$ cat src/rtl/minterm_pkg.sv
// Shared definitions for the minterm scanner: truth-table geometry,
// counter width and the scanner FSM state encoding.
package minterm_pkg;

    localparam int NUM_VARS  = 4;
    localparam int TT_WIDTH  = 16;
    localparam int CNT_WIDTH = 5;

    typedef enum logic [1:0] {
        IDLE = 2'd0,
        SCAN = 2'd1,
        EMIT = 2'd2,
        DONE = 2'd3
    } state_t;

endpackage

$ cat src/rtl/tt_bit_select.sv
// Combinational 16:1 selector returning one bit of the latched truth table.
// Ports:
//   tt      - latched truth table
//   idx     - minterm number to look up
//   bit_out - tt[idx]
module tt_bit_select
    import minterm_pkg::*;
(
    input  logic [TT_WIDTH-1:0] tt,
    input  logic [NUM_VARS-1:0] idx,
    output logic                bit_out
);

    assign bit_out = tt[idx];

endmodule

$ cat src/rtl/minterm_scanner.sv
// Streams the minterm list of a 4-variable function given as a truth table.
// Minterm numbers leave in ascending order over a valid/ready handshake.
// Ports:
//   clk, rst  - clock and synchronous active-high reset
//   start     - scan request, only looked at in IDLE
//   tt        - truth table, bit i = F(i); latched when the scan starts
//   m_ready   - downstream accepts m_index
//   m_valid   - m_index holds a minterm number
//   m_index   - minterm number
//   busy      - scan in progress (start edge until DONE is entered)
//   done      - one-cycle pulse at scan end
//   count     - minterms emitted in the last or current scan (0..16)
//
// state | meaning
// IDLE  | waiting for start
// SCAN  | testing latched_tt[idx]
// EMIT  | presenting idx as a minterm, waiting for m_ready
// DONE  | done pulse visible, returning to IDLE
module minterm_scanner
    import minterm_pkg::*;
(
    input  logic                 clk,
    input  logic                 rst,
    input  logic                 start,
    input  logic [TT_WIDTH-1:0]  tt,
    input  logic                 m_ready,
    output logic                 m_valid,
    output logic [NUM_VARS-1:0]  m_index,
    output logic                 busy,
    output logic                 done,
    output logic [CNT_WIDTH-1:0] count
);

    state_t                state;
    logic [TT_WIDTH-1:0]   latched_tt;
    logic [NUM_VARS-1:0]   idx;
    logic                  cur_bit;

    tt_bit_select u_sel (
        .tt      (latched_tt),
        .idx     (idx),
        .bit_out (cur_bit)
    );

    // done and busy are set on the edge that enters DONE so both are
    // registered and the pulse is visible for the single DONE cycle.
    always_ff @(posedge clk) begin
        if (rst) begin
            state      <= IDLE;
            latched_tt <= '0;
            idx        <= '0;
            m_valid    <= 1'b0;
            m_index    <= '0;
            busy       <= 1'b0;
            done       <= 1'b0;
            count      <= '0;
        end else begin
            done <= 1'b0;
            case (state)
                IDLE: begin
                    if (start) begin
                        latched_tt <= tt;
                        idx        <= '0;
                        count      <= '0;
                        busy       <= 1'b1;
                        state      <= SCAN;
                    end
                end
                SCAN: begin
                    if (cur_bit) begin
                        m_index <= idx;
                        m_valid <= 1'b1;
                        state   <= EMIT;
                    end else if (idx == 4'd15) begin
                        busy  <= 1'b0;
                        done  <= 1'b1;
                        state <= DONE;
                    end else begin
                        idx <= idx + 4'd1;
                    end
                end
                EMIT: begin
                    if (m_ready) begin
                        m_valid <= 1'b0;
                        count   <= count + 5'd1;
                        if (idx == 4'd15) begin
                            busy  <= 1'b0;
                            done  <= 1'b1;
                            state <= DONE;
                        end else begin
                            idx   <= idx + 4'd1;
                            state <= SCAN;
                        end
                    end
                end
                DONE: begin
                    state <= IDLE;
                end
                default: state <= IDLE;
            endcase
        end
    end

endmodule

$ cat config.mk
export PLATFORM = asap7
export DESIGN_NAME = minterm_scanner
export DESIGN_NICKNAME = d
export VERILOG_FILES = /design/src/rtl/minterm_pkg.sv /design/src/rtl/tt_bit_select.sv /design/src/rtl/minterm_scanner.sv
export SDC_FILE = /design/constraint.sdc
export NUM_CORES = 1
export LEC_CHECK = 0
export BUFFER_PORTS_ARGS = -buffer_cell BUFx2_ASAP7_75t_R
export CORE_ASPECT_RATIO = 1.75
export CORE_MARGIN = 2.5
export CORE_UTILIZATION = 61
export CORNER = BC
export DETAILED_ROUTE_END_ITERATION = 7
export PLACE_DENSITY_LB_ADDON = 0.08
export SYNTH_ARGS = -nofsm -noshare
export SYNTH_HDL_FRONTEND = slang
export SYNTH_SLANG_ARGS = --single-unit
$ cat constraint.sdc
# times in ps, capacitances in fF
create_clock -name clk -period 300 [get_ports clk]
set_input_delay 15 -clock clk [delete_from_list [all_inputs] [get_ports clk]]
set_output_delay 15 -clock clk [all_outputs]
set_load 1 [all_outputs]
$ cat asap7_excerpts/config.mk
# Excerpt of asap7/config.mk
# A value set with ?= is a default, which the design's own settings replace.
export DONT_USE_CELLS          = *x1p*_ASAP7* *xp*_ASAP7*
export DONT_USE_CELLS          += SDF* ICG*
export PLACE_DENSITY ?= 0.60
export MIN_ROUTING_LAYER       ?= M2
export MIN_CLK_ROUTING_LAYER   ?= M4
export MAX_ROUTING_LAYER       ?= M7
$ cat asap7_excerpts/tech.lef
# Excerpt of asap7/lef/asap7_tech_1x_201209.lef
LAYER M2
  TYPE ROUTING ;
  DIRECTION HORIZONTAL ;
  WIDTH 0.018 ;
  PITCH 0.045 0.036 ;
END M2
LAYER M3
  TYPE ROUTING ;
  DIRECTION VERTICAL ;
  PITCH 0.036 ;
  WIDTH 0.018 ;
END M3
LAYER M4
  TYPE ROUTING ;
  DIRECTION HORIZONTAL ;
  PITCH 0.048 ;
  WIDTH 0.024 ;
END M4
LAYER M5
  TYPE ROUTING ;
  DIRECTION VERTICAL ;
  PITCH 0.048 ;
  WIDTH 0.024 ;
END M5
LAYER M6
  TYPE ROUTING ;
  DIRECTION HORIZONTAL ;
  PITCH 0.064 ;
  WIDTH 0.032 ;
END M6
LAYER M7
  TYPE ROUTING ;
  DIRECTION VERTICAL ;
  PITCH 0.064 ;
  WIDTH 0.032 ;
  TYPE ROUTING ;
  DIRECTION VERTICAL ;
END M7
# Excerpt of asap7/lef/asap7sc7p5t_28_R_1x_220121a.lef
SITE asap7sc7p5t
  CLASS CORE ;
  SIZE 0.054 BY 0.270 ;
END asap7sc7p5t
$ cat asap7_excerpts/setRC.tcl
# Excerpt of asap7/setRC.tcl
# kohm/um and fF/um, for estimates until the routed wires are extracted.
set_layer_rc -layer M2 -resistance 4.62311E-02 -capacitance 1.84542E-01
set_layer_rc -layer M3 -resistance 3.63251E-02 -capacitance 1.53955E-01
set_layer_rc -layer M4 -resistance 2.03083E-02 -capacitance 1.89434E-01
set_layer_rc -layer M5 -resistance 1.93005E-02 -capacitance 1.71593E-01
set_layer_rc -layer M6 -resistance 1.18619E-02 -capacitance 1.76146E-01
set_layer_rc -layer M7 -resistance 1.25311E-02 -capacitance 1.47030E-01
set_wire_rc -signal -resistance 3.23151E-02 -capacitance 1.73323E-01
set_wire_rc -clock -resistance 5.13971E-02 -capacitance 1.44549E-01
$ cat asap7_excerpts/cells.lib
/* An excerpt, not the whole library; the values are those that the flow read. It holds, for a
   selection of cell families, the type with the most total area after synthesis of the first run.
   Some cells of the worst setup path after synthesis of the first run are included. Delay tables
   are given for some arcs of that path, cut to the rows and columns near its slews and loads. Where
   several tables fit an arc's edges, the slowest sets its delay; tables that set no delay on this
   path are left out. All files have the units and conditions of the first. Everything else is left
   out. */
/* asap7/lib/NLDM/asap7sc7p5t_AO_RVT_FF_nldm_211120.lib.gz */
library (asap7sc7p5t_AO_RVT_FF_nldm_211120) {
  delay_model : table_lookup;
  capacitive_load_unit (1,ff);
  leakage_power_unit : "1pW";
  time_unit : "1ps";
  voltage_unit : "1V";
  nom_temperature : 0;
  nom_voltage : 0.77;
  operating_conditions (PVT_0P77V_0C) {
    process : 1;
    temperature : 0;
    voltage : 0.77;
  }
  lu_table_template (delay_template_7x7_x1) {
    variable_1 : input_net_transition;
    variable_2 : total_output_net_capacitance;
  }
  cell (AO21x1_ASAP7_75t_R) {
    area : 0.08748;
    pin (Y) {
      direction : output;
      function : "(A1 * A2) + (B)";
      timing () {
        related_pin : "B";
        timing_sense : positive_unate;
        timing_type : combinational;
        when : "(!A1 * A2)";
        cell_fall (delay_template_7x7_x1) {
          index_1 ("5, 10");
          index_2 ("0.72, 1.44, 2.88");
          values ( \
            "14.9859, 17.1689, 20.9613", \
            "16.1007, 18.2854, 22.0666" \
          );
        }
      }
    }
    pin (A1) {
      direction : input;
      capacitance : 0.620008;
      rise_capacitance : 0.620008;
      fall_capacitance : 0.611597;
    }
    pin (A2) {
      direction : input;
      capacitance : 0.634173;
      rise_capacitance : 0.634173;
      fall_capacitance : 0.634001;
    }
    pin (B) {
      direction : input;
      capacitance : 0.634463;
      rise_capacitance : 0.626818;
      fall_capacitance : 0.634463;
    }
  }
}
/* asap7/lib/NLDM/asap7sc7p5t_INVBUF_RVT_FF_nldm_220122.lib.gz */
library (asap7sc7p5t_INVBUF_RVT_FF_nldm_211120) {
  lu_table_template (delay_template_7x7_x1) {
    variable_1 : input_net_transition;
    variable_2 : total_output_net_capacitance;
  }
  cell (BUFx4f_ASAP7_75t_R) {
    area : 0.11664;
    pin (Y) {
      direction : output;
      function : "A";
      timing () {
        related_pin : "A";
        timing_sense : positive_unate;
        timing_type : combinational;
        cell_fall (delay_template_7x7_x1) {
          index_1 ("10, 20, 40");
          index_2 ("5.76, 11.52");
          values ( \
            "16.6978, 20.4654", \
            "19.7144, 23.497", \
            "24.4244, 28.3201" \
          );
        }
      }
    }
    pin (A) {
      direction : input;
      capacitance : 1.08995;
      rise_capacitance : 1.08995;
      fall_capacitance : 1.08939;
    }
  }
  cell (INVx1_ASAP7_75t_R) {
    area : 0.04374;
    leakage_power () {
      value : 32.6162;
    }
    pin (Y) {
      direction : output;
      function : "!A";
    }
    pin (A) {
      direction : input;
      capacitance : 0.683716;
      rise_capacitance : 0.683678;
      fall_capacitance : 0.683716;
    }
  }
}
/* asap7/lib/NLDM/asap7sc7p5t_OA_RVT_FF_nldm_211120.lib.gz */
library (asap7sc7p5t_OA_RVT_FF_nldm_211120) {
  cell (OA211x2_ASAP7_75t_R) {
    area : 0.11664;
    leakage_power () {
      value : 109.87;
    }
    pin (Y) {
      direction : output;
      function : "(A1 * B * C) + (A2 * B * C)";
    }
    pin (A1) {
      direction : input;
      capacitance : 0.541166;
      rise_capacitance : 0.536639;
      fall_capacitance : 0.541166;
    }
    pin (A2) {
      direction : input;
      capacitance : 0.570419;
      rise_capacitance : 0.570067;
      fall_capacitance : 0.570419;
    }
    pin (B) {
      direction : input;
      capacitance : 0.437017;
      rise_capacitance : 0.437017;
      fall_capacitance : 0.430291;
    }
    pin (C) {
      direction : input;
      capacitance : 0.447261;
      rise_capacitance : 0.447261;
      fall_capacitance : 0.439142;
    }
  }
}
/* asap7/lib/NLDM/asap7sc7p5t_SIMPLE_RVT_FF_nldm_211120.lib.gz */
library (asap7sc7p5t_SIMPLE_RVT_FF_nldm_250407) {
  lu_table_template (delay_template_7x7) {
    variable_1 : input_net_transition;
    variable_2 : total_output_net_capacitance;
  }
  cell (NAND2x1_ASAP7_75t_R) {
    area : 0.08748;
    cell_leakage_power : 73.0228;
    leakage_power () {
      value : 73.0228;
    }
    pin (Y) {
      direction : output;
      function : "(!A) + (!B)";
    }
    pin (A) {
      direction : input;
      capacitance : 1.07898;
      rise_capacitance : 1.07898;
      fall_capacitance : 1.04531;
    }
    pin (B) {
      direction : input;
      capacitance : 1.08055;
      rise_capacitance : 1.07894;
      fall_capacitance : 1.08055;
    }
  }
  cell (NOR2x1_ASAP7_75t_R) {
    area : 0.08748;
    pin (Y) {
      direction : output;
      function : "(!A * !B)";
      timing () {
        related_pin : "A";
        timing_sense : negative_unate;
        timing_type : combinational;
        cell_rise (delay_template_7x7) {
          index_1 ("10, 20");
          index_2 ("5.76, 11.52");
          values ( \
            "21.2394, 35.9857", \
            "23.694, 38.4751" \
          );
        }
      }
    }
    pin (A) {
      direction : input;
      capacitance : 1.08944;
      rise_capacitance : 1.05275;
      fall_capacitance : 1.08944;
    }
    pin (B) {
      direction : input;
      capacitance : 1.10419;
      rise_capacitance : 1.10419;
      fall_capacitance : 1.10223;
    }
  }
  cell (OR2x2_ASAP7_75t_R) {
    area : 0.08748;
    cell_leakage_power : 106.799;
    leakage_power () {
      value : 106.799;
    }
    pin (Y) {
      direction : output;
      function : "(A) + (B)";
    }
    pin (A) {
      direction : input;
      capacitance : 0.574119;
      rise_capacitance : 0.561511;
      fall_capacitance : 0.574119;
    }
    pin (B) {
      direction : input;
      capacitance : 0.572042;
      rise_capacitance : 0.572042;
      fall_capacitance : 0.571471;
    }
  }
}
/* asap7/lib/NLDM/asap7sc7p5t_SEQ_RVT_FF_nldm_220123.lib */
library (asap7sc7p5t_SEQ_RVT_FF_nldm_220123) {
  lu_table_template (delay_template_7x7) {
    variable_1 : input_net_transition;
    variable_2 : total_output_net_capacitance;
  }
  cell (DFFHQNx1_ASAP7_75t_R) {
    area : 0.2916;
    leakage_power () {
      value : 150.698;
    }
    pin (QN) {
      direction : output;
      function : "IQN";
      timing () {
        related_pin : "CLK";
        timing_sense : non_unate;
        timing_type : rising_edge;
        cell_fall (delay_template_7x7) {
          index_1 ("5, 10");
          index_2 ("0.72, 1.44, 2.88");
          values ( \
            "32.221, 35.789, 41.5655", \
            "33.746, 37.3171, 43.095" \
          );
        }
      }
    }
    pin (CLK) {
      direction : input;
      capacitance : 0.52201;
      rise_capacitance : 0.517449;
      fall_capacitance : 0.52201;
    }
    pin (D) {
      direction : input;
      capacitance : 0.62135;
      rise_capacitance : 0.62135;
      fall_capacitance : 0.619256;
    }
    ff (IQN,IQNN) {
      clocked_on : "CLK";
      next_state : "!D";
    }
  }
}
# After elaboration in Yosys (flattened, before gate mapping)
# Index checks and enable logic that the tools add are counted.
# op_classes
n_addsub	2
multipliers	0
div	0
n_lt_le_gt_ge	1
n_eq_ne	9
n_shift	0
mux	28
bitwise_logic	0
n_reduce_logical	10
# ops
operator	count
$mux 4	4
$pmux 4 s3	1
$mux 1	10
$mux 2	5
$mux 5	2
$pmux 5 s2	1
$reduce_and 3->1	3
$ne 2x2->1 const B	4
$pmux 2 s4	1
$add 5x1->5 const B	1
$lt 4x5->1 const B	1
$add 4x1->4 const B	1
$bmux 1 s4	1
$eq 2x2->1 const B	2
$eq 4x4->1 const B	1
$pmux 1 s2	2
$reduce_and 2->1	2
$reduce_and 4->1	1
$reduce_bool 2->1	2
$ne 3x3->1 const B	1
$pmux 1 s3	1
$reduce_bool 3->1	1
$eq 2x1->1 const B	1
$logic_not 2->1	1
# word_totals
reg_bits	34
latchBits	0
mem_bits_rw	0
romBits	0
inputBits	20
out_inout_bits	12
word_cells	58
n_memories	0

# Depth between registers and ports, before layout
# Gate-level depths: netlist of the first run.
# depth
ltp_word	4
ltp_mapped	9
depth_no_buf	6

# Cells and area by module
# From an unflattened synthesis of the first run, not the netlist that was laid out.
# hier_totals
cells_unflattened	207
hier_area_um2	24.742
# modules_own_cells
module	n_inst	cells_each	area_per_inst_um2	seq_area_each_um2
minterm_scanner	1	172	21.622	9.914
tt_bit_select	1	35	3.120	0.000

# Worst setup path before layout of the first run
# Ideal clock, no wire load.
# synth_path
path_type	reg-to-reg
startpoint	register idx[0]
endpoint	register idx[1]
setup_time_ps	15.4
t_arrival_ps	195.3
required_time_ps	284.6
setup_slack_ps	89.3
path_stages_with_launch	9
path_buffers	3
synth_period_minus_slack_ps	210.7
cell_sequence	DFFHQNx1 -> BUFx6f -> BUFx4f -> OA211x2 -> AO21x1 -> OA21x2 -> BUFx3 -> NOR2x1 -> AO33x2
# synth_via
elab_chain_cells	4
elab_cells_between_ends	10
classes_between	add/sub (1); eq/ne (2); mux (6); reduce/logical (1)
# synth_lines
item	line_no	text
start: declaration	minterm_scanner.sv:36	logic [NUM_VARS-1:0] idx;
start signal: assignment	minterm_scanner.sv:79	idx <= idx + 4'd1;
start signal: assignment	minterm_scanner.sv:91	idx <= idx + 4'd1;
$add 4x1->4 (tied with other cells)	minterm_scanner.sv:79, minterm_scanner.sv:91	
$mux 4 or $mux 1 (tied branches)	minterm_scanner.sv:74, minterm_scanner.sv:86, tt_bit_select.sv:14	
$mux 4 (tied with other cells)	minterm_scanner.sv:83	if (m_ready) begin
$pmux 4 s3 or $reduce_and 4->1 (tied branches)	-	
# Several ways; a longest one is shown, not always the timed one. The select of a mux whose other input is x is not followed.
# A chain may end at the register's enable or synchronous reset.

# Worst setup path in the final report of the first run
# layout_path
startpoint	register idx[1]
endpoint	register idx[1]
# Same word-level chain as after synthesis.

# Cells and area after synthesis of the first run, for the excerpt's cell types
# synth_cells_by_type
lib_cell	count	area_um2
DFFHQNx1	34	9.914
OA211x2	24	2.799
NAND2x1	22	1.925
INVx1	29	1.268
OR2x2	11	0.962
AO21x1	9	0.787
NOR2x1	8	0.700
BUFx4f	1	0.117
other types (20)	72	8.004
all cells	210	26.477

# Cell delays on the worst setup path before layout of the first run
# Ideal clock, no wire load.
# synth_path_start
path_type	reg-to-reg
launch_clock_arrival_ps	0.0
# synth_path_arcs
lib_cell	pins	edges	in_slew_ps	load_fF	arc_delay_ps
DFFHQNx1	CLK to QN	rise to fall	0.0	1.33	33.7
BUFx6f	A to Y	fall to fall	16.7	8.15	18.2
BUFx4f	A to Y	fall to fall	10.5	6.53	17.4
OA211x2	A2 to Y	fall to fall	11.5	0.63	22.4
AO21x1	B to Y	fall to fall	9.2	1.22	17.4
OA21x2	A2 to Y	fall to fall	9.5	0.69	16.9
BUFx3	A to Y	fall to fall	6.3	6.67	17.7
NOR2x1	A to Y	fall to rise	14.2	6.82	25.0
AO33x2	B2 to Y	rise to rise	42.6	0.62	26.6
# synth_capture
t_arrival_ps	195.3
required_time_ps	284.6
setup_slack_ps	89.3

==> results.cfg, run 1 <==
[run_status]
status = complete, no violations

[timing]
min_period_over_period_pct = 80.7
tns_ps = 0
final_slew_viol_count = 0
finalClockSkew_ps = 3.60
setup_repair_after_global_routing_missed_its_margin = no
layout_min_cycle_time_ps = 242
setup_viol_count_final = 0
hold_violations = 0
worst-slew-pin-transition_ps = 122
achievable-frequency_ghz = 4.13
max-slew-margin-rel_pct = 62.0

[drt]
drt_first_iter_violations = 70
drc = 0
drt-pass1-iter-count = 4
route.detailed.vias_per_inst = 6.19
dr_total_vias = 1950
totalWireLength_um = 533
detail_route.wl_per_cell_um = 1.69
antenna_violating_nets_post_route = 0

[place]
placed_cell_area_um2 = 29.0
final_replace_weighted_congestion = 0.510
port-buffer-count = 31
dpl.hpwl_um = 405
cell_count_after_placement = 288

[setup_path]
critical_path_peak_fanout = 15
worstReg2RegStart = idx[1]$_SDFFE_PP0P_
cp_top_family = compound AO/OA/AOI/OAI gates
rr_endpoint = idx[1]$_SDFFE_PP0P_
startpoint_class_of_the_critical_path = register
reg2reg_slack_ps = 58
critical_path.startpoint = idx[1]$_SDFFE_PP0P_
crit_path_top_delay_cell = DFFHQNx1
critical-path-max-stage-delay_ps = 72
count_of_buffering_cells_on_the_critical_path_with_inverters_included = 0
number_of_cells_on_the_worst_reg_to_reg_path = 6
criticalPathCategory = reg -> reg
end_kind = register
timing.critical_path.cells = AND2x2, OA211x2, AO21x1, OA21x2, NOR2x1, AO33x2
timing.critical_path.required_ps = 333
cp_data_arrival_time_ps = 275

[power_and_ir_drop]
power.switching_uw = 217
clock_network_fraction_of_total_power_pct = 23.1
p_leak_nw = 20.1
power_uw = 688
p_int_uw = 470
power_density_nw_per_um2 = 21800
ir_drop_uv = 10200
swShare_pct = 31.6
power_frac_seq_pct = 38.2
p_comb_share_pct = 38.7

[cts]
cts_buffers = 5
worst_skew_pair.late_latency_ps = 39
post-cts-setup-buffers = 0
cts_max_path_buffers = 2
worst_path_clk_slew_ps = 26
maximum_level_of_the_cts_h_tree = 2
clock-sinks = 34
cts_tree = done
root_buffer = BUFx2

[die]
pin_count = 32
placeable_core_region_um2 = 41.1
fp.dieArea_um2 = 137
die_h_um = 13.7
fp.dieW_um = 9.98
placementRows = 31
starting_density_of_the_core_pct = 64.4

[global_routing]
gr-usage-all-layers_pct = 4.75
grt_pass1_wl_um = 853
grt_pass1_vias = 1880
grt_max_degree = 29
grt-ovfl-total = 0

[synthesis]
yosys.area.top_type_share_pct = 37.4
synth.net_count = 230
ys_top_cells_by_area = DFFHQNx1 37%, OA211x2 11%, NAND2x1 7.3%, INVx1 4.8%, OA21x2 4.2%
netlist_instances = 210
synth_seq_cells = 34
netlist.top_cell.by_area = DFFHQNx1
synthDistinctLibCells = 28
mappedNetlistArea_um2 = 26.5
avgSynthCellArea_um2 = 0.126
yosysWarnings = 1
sequential_area_share_after_synthesis_pct = 37.4

[cells_and_area]
stdcell_area_um2 = 31.6
drive_gt1_share_pct = 47.8
final-instance-count-excl-fill = 315
layout-area-overhead-vs-synth_pct = 19.3
antenna_cells = 0
nets_final = 272

[hold_path]
timing.hold.worst.start = tt[2]
hold_critical_path_depth = 3
min-delay-path-class = in -> reg
timing.hold.worst_endpoint = latched_tt[2]$_SDFFE_PP0P_

[flow_run]
max-cap-violations = 0
## sequential cells by signal, indices dropped and copies added (netlist names)
signal / cells
count: 5
done: 1
m_index: 4
m_valid: 1
latched_tt: 16
busy: 1
idx: 4
state: 2
## synth_stat cells
library cell  count
DFFHQNx1         34
INVx1            29
OA211x2          24
NAND2x1          22
OA21x2           11
OR2x2            11
AO21x1            9
BUFx2             9
AND3x1            8
NOR2x1            8
AND2x2            7
BUFx6f            5
OR3x1             5
OR4x1             4
AOI211x1          3
OR5x1             3
AND4x1            2
AND5x1            2
AO33x2            2
AOI21x1           2
OA31x2            2
XNOR2x2           2
AND2x4            1
AO31x2            1
BUFx3             1
BUFx4f            1
OAI21x1           1
XOR2x2            1
## worst register-to-register path, stage delays in order, from the launching register on
cell and delay, ps:
DFFHQNx1 72, AND2x2 33, OA211x2 27, AO21x1 18, OA21x2 27, NOR2x1 32
AO33x2 28
## layout make-up
class	count	area, µm²
repair buffers	51	3.73
fillers	217	9.55
well taps	62	1.81
flip-flops and latches	34	9.91
multi-input cells	131	13.7
clock buffers	8	1.15
inverters	29	1.27
## timing repair
action | CTS | global route
hold endpoints to repair | 20 | 0
hold buffers | 19 | 0
gates resized for setup | 0 | 0
## through the flow
step,utilization [%],worst slack (ps),hold WS (ps)
4_1_cts,76.8,60.5,5.17
3_3_place_gp,70.6,61.7,31.4
5_1_grt,76.8,52.4,3.76
3_5_place_dp,70.6,58.1,31.6
2_1_floorplan,-,89.3,26.1
6_report,76.8,57.8,5.40
## power groups by stage
| stage | Combinational [mW] | Clock [mW] | Sequential, mW |
|---|---|---|---|
| CTS | 0.265 | 0.160 | 0.263 |
| floorplan | 0.258 | 0 | 0.256 |
| detailed placement | 0.258 | 0 | 0.270 |
| finish | 0.266 | 0.159 | 0.263 |
| global placement | 0.254 | 0 | 0.270 |
| global route | 0.276 | 0.166 | 0.266 |
## cell families (layout without fill, tap and decap cells)
family	Yosys count	after routing	share of synthesized area [%]
AND/OR/NAND/NOR	73	73	25.2
AO/OA/AOI/OAI	55	55	24.7
buffers and inverters	45	88	10.8
flip-flops	34	34	37.4
XOR/XNOR	3	3	1.82
## cells in the final DEF, fill, tap and decap left out, types with 2 or more instances in the layout
cell type  count
AND2x2         7
AND3x1         8
AND4x1         2
AND5x1         2
AO21x1         9
AO33x2         2
AOI211x1       3
AOI21x1        2
BUFx2         55
DFFHQNx1      34
INVx1         29
NAND2x1       22
NOR2x1         8
OA211x2       24
OA21x2        11
OA31x2         2
OR2x2         11
OR3x1          5
OR4x1          4
OR5x1          3
XNOR2x2        2
## metal layers
layer	track usage (%)	share of wire, %	routed length (µm)
M2	7.33	32	169
M3	11.0	55	294
M4	2.43	7.9	42
M5	2.03	4.9	26
M6	0	0	0
M7	0	0	0
## worst max-delay path by stage
stage / to / slack, ps / cells past startpoint
floorplan: idx[1]$_SDFFE_PP0P_ / 89 / 8
global placement: idx[1]$_SDFFE_PP0P_ / 62 / 6
detailed placement: idx[2]$_SDFFE_PP0P_ / 58 / 6
CTS: idx[1]$_SDFFE_PP0P_ / 60 / 6
global route: idx[2]$_SDFFE_PP0P_ / 52 / 6
finish: idx[1]$_SDFFE_PP0P_ / 58 / 6
(Power assumes the default switching activity.)
==> run 2: changes to the inputs <==
--- a/config.mk
+++ b/config.mk
@@ -8,7 +8,7 @@
 export BUFFER_PORTS_ARGS = -buffer_cell BUFx2_ASAP7_75t_R
 export CORE_ASPECT_RATIO = 1.75
 export CORE_MARGIN = 2.5
-export CORE_UTILIZATION = 61
+export CORE_UTILIZATION = 57
 export CORNER = BC
 export DETAILED_ROUTE_END_ITERATION = 7
 export PLACE_DENSITY_LB_ADDON = 0.08
==> constraint.sdc (replaced) <==
# times in ps, capacitances in fF
create_clock -name clk -period 229 [get_ports clk]
set_input_delay 11.45 -clock clk [delete_from_list [all_inputs] [get_ports clk]]
set_output_delay 11.45 -clock clk [all_outputs]
set_load 1 [all_outputs]
==> run 2 against run 1 <==
  * First-iteration DRC count decreased by 44%
  * Die area is 4.0% higher
  * Sequential power rose by 28%
  * Sequential share of layout area fell by 0.41 points
  * Register-to-register slack got worse by 49 ps
  * Non-clock buffer count rose by 7
  * Cell area grew 1.3%
  * Via count is 1.9% lower
  * Setup slack worse by 49 ps
  * Core utilization decreased by 3.8 points
  * Hold slack worse by 3.2 ps
  * Global-route usage shrank 0.28 points
  * Critical path type unchanged
==> results.cfg, run 2 (synthesized netlist as in run 1, its figures left out) <==
[run_status]
status = complete, no violations

[drt]
drc = 0
m2Wirelength_um = 173
detailroute.wirelength.m4_um = 37
drt-pass1-iter-count = 2
detail_route.wl_per_cell_um = 1.55
dr_total_vias = 1913
totalWireLength_um = 503
route.detailed.vias_per_inst = 5.90
antenna_violating_nets_post_route = 0
detailroute.wirelength.m3_um = 273
drt_first_iter_violations = 39

[cts]
cts_hold_buf = 19
worst_path_clk_slew_ps = 25
cts_tree = done
cts_max_path_buffers = 2
maximum_level_of_the_cts_h_tree = 2
root_buffer = BUFx2
cts_resized = 0
post-cts-setup-buffers = 0
clock-sinks = 34
cts_buffers = 5
worst_skew_pair.late_latency_ps = 39

[setup_path]
critical_path.endpoint = idx[2]$_SDFFE_PP0P_
timing.critical_path.required_ps = 261
critical_path.startpoint = idx[2]$_SDFFE_PP0P_
startpoint_class_of_the_critical_path = register
cp_data_arrival_time_ps = 253
end_kind = register
rr_endpoint = idx[2]$_SDFFE_PP0P_
critical_path_peak_fanout = 9
reg2reg_slack_ps = 9
worstReg2RegStart = idx[2]$_SDFFE_PP0P_
criticalPathCategory = reg -> reg
number_of_cells_on_the_worst_reg_to_reg_path = 6

[die]
fp.dieArea_um2 = 142
fp.dieW_um = 10.2
placementRows = 32
starting_density_of_the_core_pct = 60.4
placeable_core_region_um2 = 43.9
die_h_um = 14.0
pin_count = 32

[timing]
worst-slew-pin-transition_ps = 68.5
finalClockSkew_ps = 3.72
min_period_over_period_pct = 96.2
hold_violations = 0
tns_ps = 0
setup_repair_after_global_routing_missed_its_margin = no
layout_min_cycle_time_ps = 220
achievable-frequency_ghz = 4.54
setup_viol_count_final = 0
max-slew-margin-rel_pct = 78.6
final_slew_viol_count = 0

[global_routing]
grt_pass1_wl_um = 839
gr-usage-all-layers_pct = 4.47
grt_max_degree = 25
grt_pass1_vias = 1924
grt-ovfl-total = 0

[power_and_ir_drop]
power_density_nw_per_um2 = 26500
ir_drop_uv = 9740
p_leak_nw = 20.6

[cells_and_area]
most_frequent_cells_in_the_layout = 56 x BUFx2, 34 x DFFHQNx1, 29 x INVx1
largest_reg_flops = 16
layout-area-overhead-vs-synth_pct = 20.9
nets_final = 279
finalCoreUtilization_pct = 73.0
drive_gt1_share_pct = 49.2
max_flop_register = latched_tt
leading_cell_type_in_the_layout_fill_and_taps_excluded = BUFx2
num-fill-cells = 234
largest_registers = latched_tt: 16 flops, count: 5 flops
antenna_cells = 0

[flow_run]
max-cap-violations = 0

[hold_path]
min-delay-path-class = in -> reg

[place]
final_replace_weighted_congestion = 0.479
dpl.hpwl_um = 390
port-buffer-count = 31
==> run 2: layer usage <==
layer	share of wire [%]	track usage, %
M7	0	0
M5	3.8	1.55
M4	7.4	1.94
M3	54	10.1
M2	34	7.83
M6	0	0
==> run 2: worst min-delay path by stage <==
stage                 from                          end  depth (start not counted)
global route         tt[2]   latched_tt[2]$_SDFFE_PP0P_                          3
finish              tt[15]  latched_tt[15]$_SDFFE_PP0P_                          3
floorplan            tt[0]   latched_tt[0]$_SDFFE_PP0P_                          1
global placement       rst         m_valid$_SDFFE_PP0P_                          2
CTS                  start        state[0]$_SDFFE_PP0P_                          3
detailed placement     rst         m_valid$_SDFFE_PP0P_                          2
==> run 2: where the power goes <==
part | internal (mW) | switching [mW]
Sequential | 0.302 | 0.0346
Clock | 0.0747 | 0.0752
Combinational | 0.195 | 0.166
==> run 2: critical path, stage by stage (launching register included) <==
cell and delay (ps):
DFFHQNx1 60, AND2x4 23, OA211x2 26, AO21x1 20, OA21x2 26, NOR2x1 30
AO33x2 28
==> run 2: final cells by class <==
type	count	area (µm²)	share of cell area, %
Inverter	29	1.27	3.96
Timing Repair Buffer	58	4.46	13.9
Tap cell	64	1.87	5.83
Clock buffer	8	0.787	2.46
Multi-Input combinational cell	131	13.7	42.8
Sequential cell	34	9.91	31.0
==> run 2: per-stage QoR <==
step | power (mW) | hold slack [ps] | cells | instance area, µm² | setup slack [ps]
4_1_cts | 0.850 | 2.62 | 324 | 32.0 | 9.49
2_1_floorplan | 0.673 | 22.5 | 210 | 26.5 | 18.3
3_3_place_gp | 0.697 | 29.2 | 297 | 29.8 | 8.30
5_1_grt | 0.876 | 1.80 | 324 | 32.0 | 4.15
3_5_place_dp | 0.700 | 29.0 | 297 | 29.8 | 3.10
6_report | 0.847 | 2.15 | 324 | 32.0 | 8.65
==> run 3: changes to the inputs <==
--- a/config.mk
+++ b/config.mk
@@ -5,13 +5,15 @@
 export SDC_FILE = /design/constraint.sdc
 export NUM_CORES = 1
 export LEC_CHECK = 0
-export BUFFER_PORTS_ARGS = -buffer_cell BUFx2_ASAP7_75t_R
+export BUFFER_PORTS_ARGS = -buffer_cell BUFx4_ASAP7_75t_R
 export CORE_ASPECT_RATIO = 1.75
 export CORE_MARGIN = 2.5
-export CORE_UTILIZATION = 57
+export CORE_UTILIZATION = 56
 export CORNER = BC
 export DETAILED_ROUTE_END_ITERATION = 7
 export PLACE_DENSITY_LB_ADDON = 0.08
 export SYNTH_ARGS = -nofsm -noshare
 export SYNTH_HDL_FRONTEND = slang
+export SYNTH_HIERARCHICAL = 1
+export SYNTH_MINIMUM_KEEP_SIZE = 0
 export SYNTH_SLANG_ARGS = --single-unit
==> run 3 against run 2 <==
  * Via count increased by 0.73%
  * Clock skew is 0.75 ps lower
  * Synthesized area decreased by 6.6%
  * Register-to-register slack worse by 8 ps
  * Critical path depth increased by 3
  * Sequential power down 24%
  * First-iteration DRC count rose by 33%
  * Flip-flop and latch count stayed put
  * Maximum frequency down 3.5%
  * Critical endpoint unchanged
  * Largest power group is now sequential cells
==> results.cfg, run 3 <==
[setup_path]
rr_endpoint = idx[2]$_SDFFE_PP0P_
critical_path_depth = 9
worst_path_most_repeated_cell = OA211x2
critical-path-max-stage-delay_ps = 53
startpoint_class_of_the_critical_path = register
critical_path_peak_fanout = 6
timing.critical_path.required_ps = 267
critical_path.endpoint = idx[2]$_SDFFE_PP0P_
crit_path_top_delay_cell = DFFHQNx2
criticalPathCategory = reg -> reg
timing.critical_path.cells = INVx4, INVx1, OA211x2, OA33x2, NAND3x2, INVx2, AO22x2, AO21x1, OA211x2
count_of_buffering_cells_on_the_critical_path_with_inverters_included = 3
reg2reg_slack_ps = 0.6
cp_top_family = compound AO/OA/AOI/OAI gates
end_kind = register
number_of_cells_on_the_worst_reg_to_reg_path = 9
worstReg2RegStart = idx[0]$_SDFFE_PP0P_
critical_path.startpoint = idx[0]$_SDFFE_PP0P_
cp_data_arrival_time_ps = 266

[power_and_ir_drop]
ir_drop_uv = 6550
p_int_uw = 375
power.switching_uw = 156
p_comb_share_pct = 30.6
p_leak_nw = 19.8
power_uw = 531
swShare_pct = 29.3
clock_network_fraction_of_total_power_pct = 21.0
power_density_nw_per_um2 = 16700
power_frac_seq_pct = 48.5

[place]
dp_slack_ps = -12.7
dpl.hpwl_um = 408
cell_count_after_placement = 298
final_replace_weighted_congestion = 0.520
port-buffer-count = 31

[timing]
max-slew-margin-rel_pct = 64.3
hold_violations = 0
min_period_over_period_pct = 99.7
finalClockSkew_ps = 2.96
worst-slew-pin-transition_ps = 114
fin_ws_ps = 0.603
setup_repair_after_global_routing_missed_its_margin = yes
achievable-frequency_ghz = 4.38
layout_min_cycle_time_ps = 228
final_slew_viol_count = 0
setup_viol_count_final = 0
hold-worst-slack_ps = 6.01

[cells_and_area]
drive_gt1_share_pct = 45.6
finalCoreUtilization_pct = 76.4
nets_final = 284
leading_cell_type_in_the_layout_fill_and_taps_excluded = INVx1
layout-area-overhead-vs-synth_pct = 28.4
largest_registers = latched_tt: 16 flops, count: 5 flops
largest_reg_flops = 16
final-instance-count-excl-fill = 325
most_frequent_cells_in_the_layout = 44 x INVx1, 33 x DFFHQNx1, 32 x OA211x2
antenna_cells = 0
max_flop_register = latched_tt

[synthesis]
ys_top_cells_by_area = DFFHQNx1 40%, OA211x2 15%, AO21x1 8.5%, INVx1 8.3%, NAND2x1 5.3%
netlist_instances = 207
largest_family_of_logic_cells_by_synthesized_area = compound AO/OA/AOI/OAI gates
synth_xor_xnor_area_share_pct = 1.30
synth_fa_ha_area_share_pct = 0
netlist.top_cell.by_area = DFFHQNx1
synth_flop_cell = DFFHQNx1
synth_seq_cells = 34
mappedNetlistArea_um2 = 24.7
async_reset_ff_share_pct = 0
sequential_area_share_after_synthesis_pct = 40.1
yosysWarnings = 33
most_repeated_cell_in_the_gate_level_netlist_after_synthesis = INVx1
synthTopCellsByCount = 47 x INVx1, 34 x DFFHQNx1, 32 x OA211x2
synth.net_count = 227
synthDistinctLibCells = 27
synth_compound_area_share_pct = 30.3
synth_simple_gate_area_share_pct = 16.1
avgSynthCellArea_um2 = 0.120
yosys.area.top_type_share_pct = 40.1

[die]
starting_density_of_the_core_pct = 59.5
placementRows = 31
fp.dieArea_um2 = 138
placeable_core_region_um2 = 41.6
pin_count = 32
fp.dieW_um = 10.0
die_h_um = 13.8

[cts]
cts_tree = done
cts_buffers = 5
worst_path_clk_slew_ps = 22
maximum_level_of_the_cts_h_tree = 2
worst_skew_pair.late_latency_ps = 38
cts_max_path_buffers = 2
root_buffer = BUFx2
clock-sinks = 34

[global_routing]
grt_pass1_vias = 2020
grt_max_degree = 31
grt-ovfl-total = 0
gr-usage-all-layers_pct = 4.82
grt_pass1_wl_um = 878

[drt]
drt_first_iter_violations = 52
drt-pass1-iter-count = 2
totalWireLength_um = 536
dr_total_vias = 1927
antenna_violating_nets_post_route = 0
detail_route.wl_per_cell_um = 1.65
drc = 0
route.detailed.vias_per_inst = 5.93

[hold_path]
hold_critical_path_depth = 4
min-delay-path-class = in -> reg
timing.hold.worst.start = rst

[run_status]
status = complete, no violations

[flow_run]
max-cap-violations = 0
==> run 3: logic make-up after synthesis <==
logic type	count (synthesis)
AOI/OAI and AO/OA	70
xor gates and xnor gates	2
and+or+nand+nor	43
buffers and inverters	58
DFF	34
==> run 3: per-layer routing <==
metal  track usage, %  wire [µm]
M2               7.55        166
M3               11.6        311
M4               2.03         37
M5               1.79         20
M6                  0          0
M7                  0          0
==> run 3: layout make-up <==
cell class	count	area (µm²)
multi-input cells	115	11.9
flip-flops and latches	34	9.93
fillers	239	9.81
repair buffers	59	5.34
inverters	48	2.22
well taps	62	1.81
clock buffers	6	0.481
repair inverters	1	0.0583
==> run 3: worst min path at each step <==
stage	endpoint	slack, ps
after floorplan	busy$_SDFFE_PP0P_	6
after global placement	busy$_SDFFE_PP0P_	24
after detailed placement	busy$_SDFFE_PP0P_	25
after CTS	busy$_SDFFE_PP0P_	6
after global routing	busy$_SDFFE_PP0P_	5
final	busy$_SDFFE_PP0P_	6
==> run 3: timing repair <==
action | 4_1_cts | 5_1_grt
gates cloned | 1 | 0
resized for setup | 3 | 2
hold buffers | 19 | 0
endpoints found under the hold margin | 18 | 0
setup endpoints to repair | 3 | 4
setup buffers | 1 | 0
pin swaps | 1 | 4
==> run 3: metrics by stage <==
step	area (µm²)	setup TNS [ps]
floorplan	24.8	-20.8
global placement	29.6	-11.1
detailed placement	29.6	-31.6
CTS	31.6	-0.0485
global route	31.8	-7.68
finish	31.8	0
==> run 3: worst reg2reg max path: cells and delay by family (launching register included) <==
kind                   cells  stage delay [ps]
buffers and inverters      3               31
AND/OR/NAND/NOR            1               16
AO/OA/AOI/OAI              5              129
flip-flops                 1               53
==> run 3: power by group through the flow <==
stage	registers (mW)	clock network [mW]	logic, mW
after global routing	0.258	0.119	0.169
after CTS	0.258	0.112	0.160
after floorplan	0.266	0	0.119
final	0.257	0.111	0.162
after global placement	0.265	0	0.148
after detailed placement	0.265	0	0.150
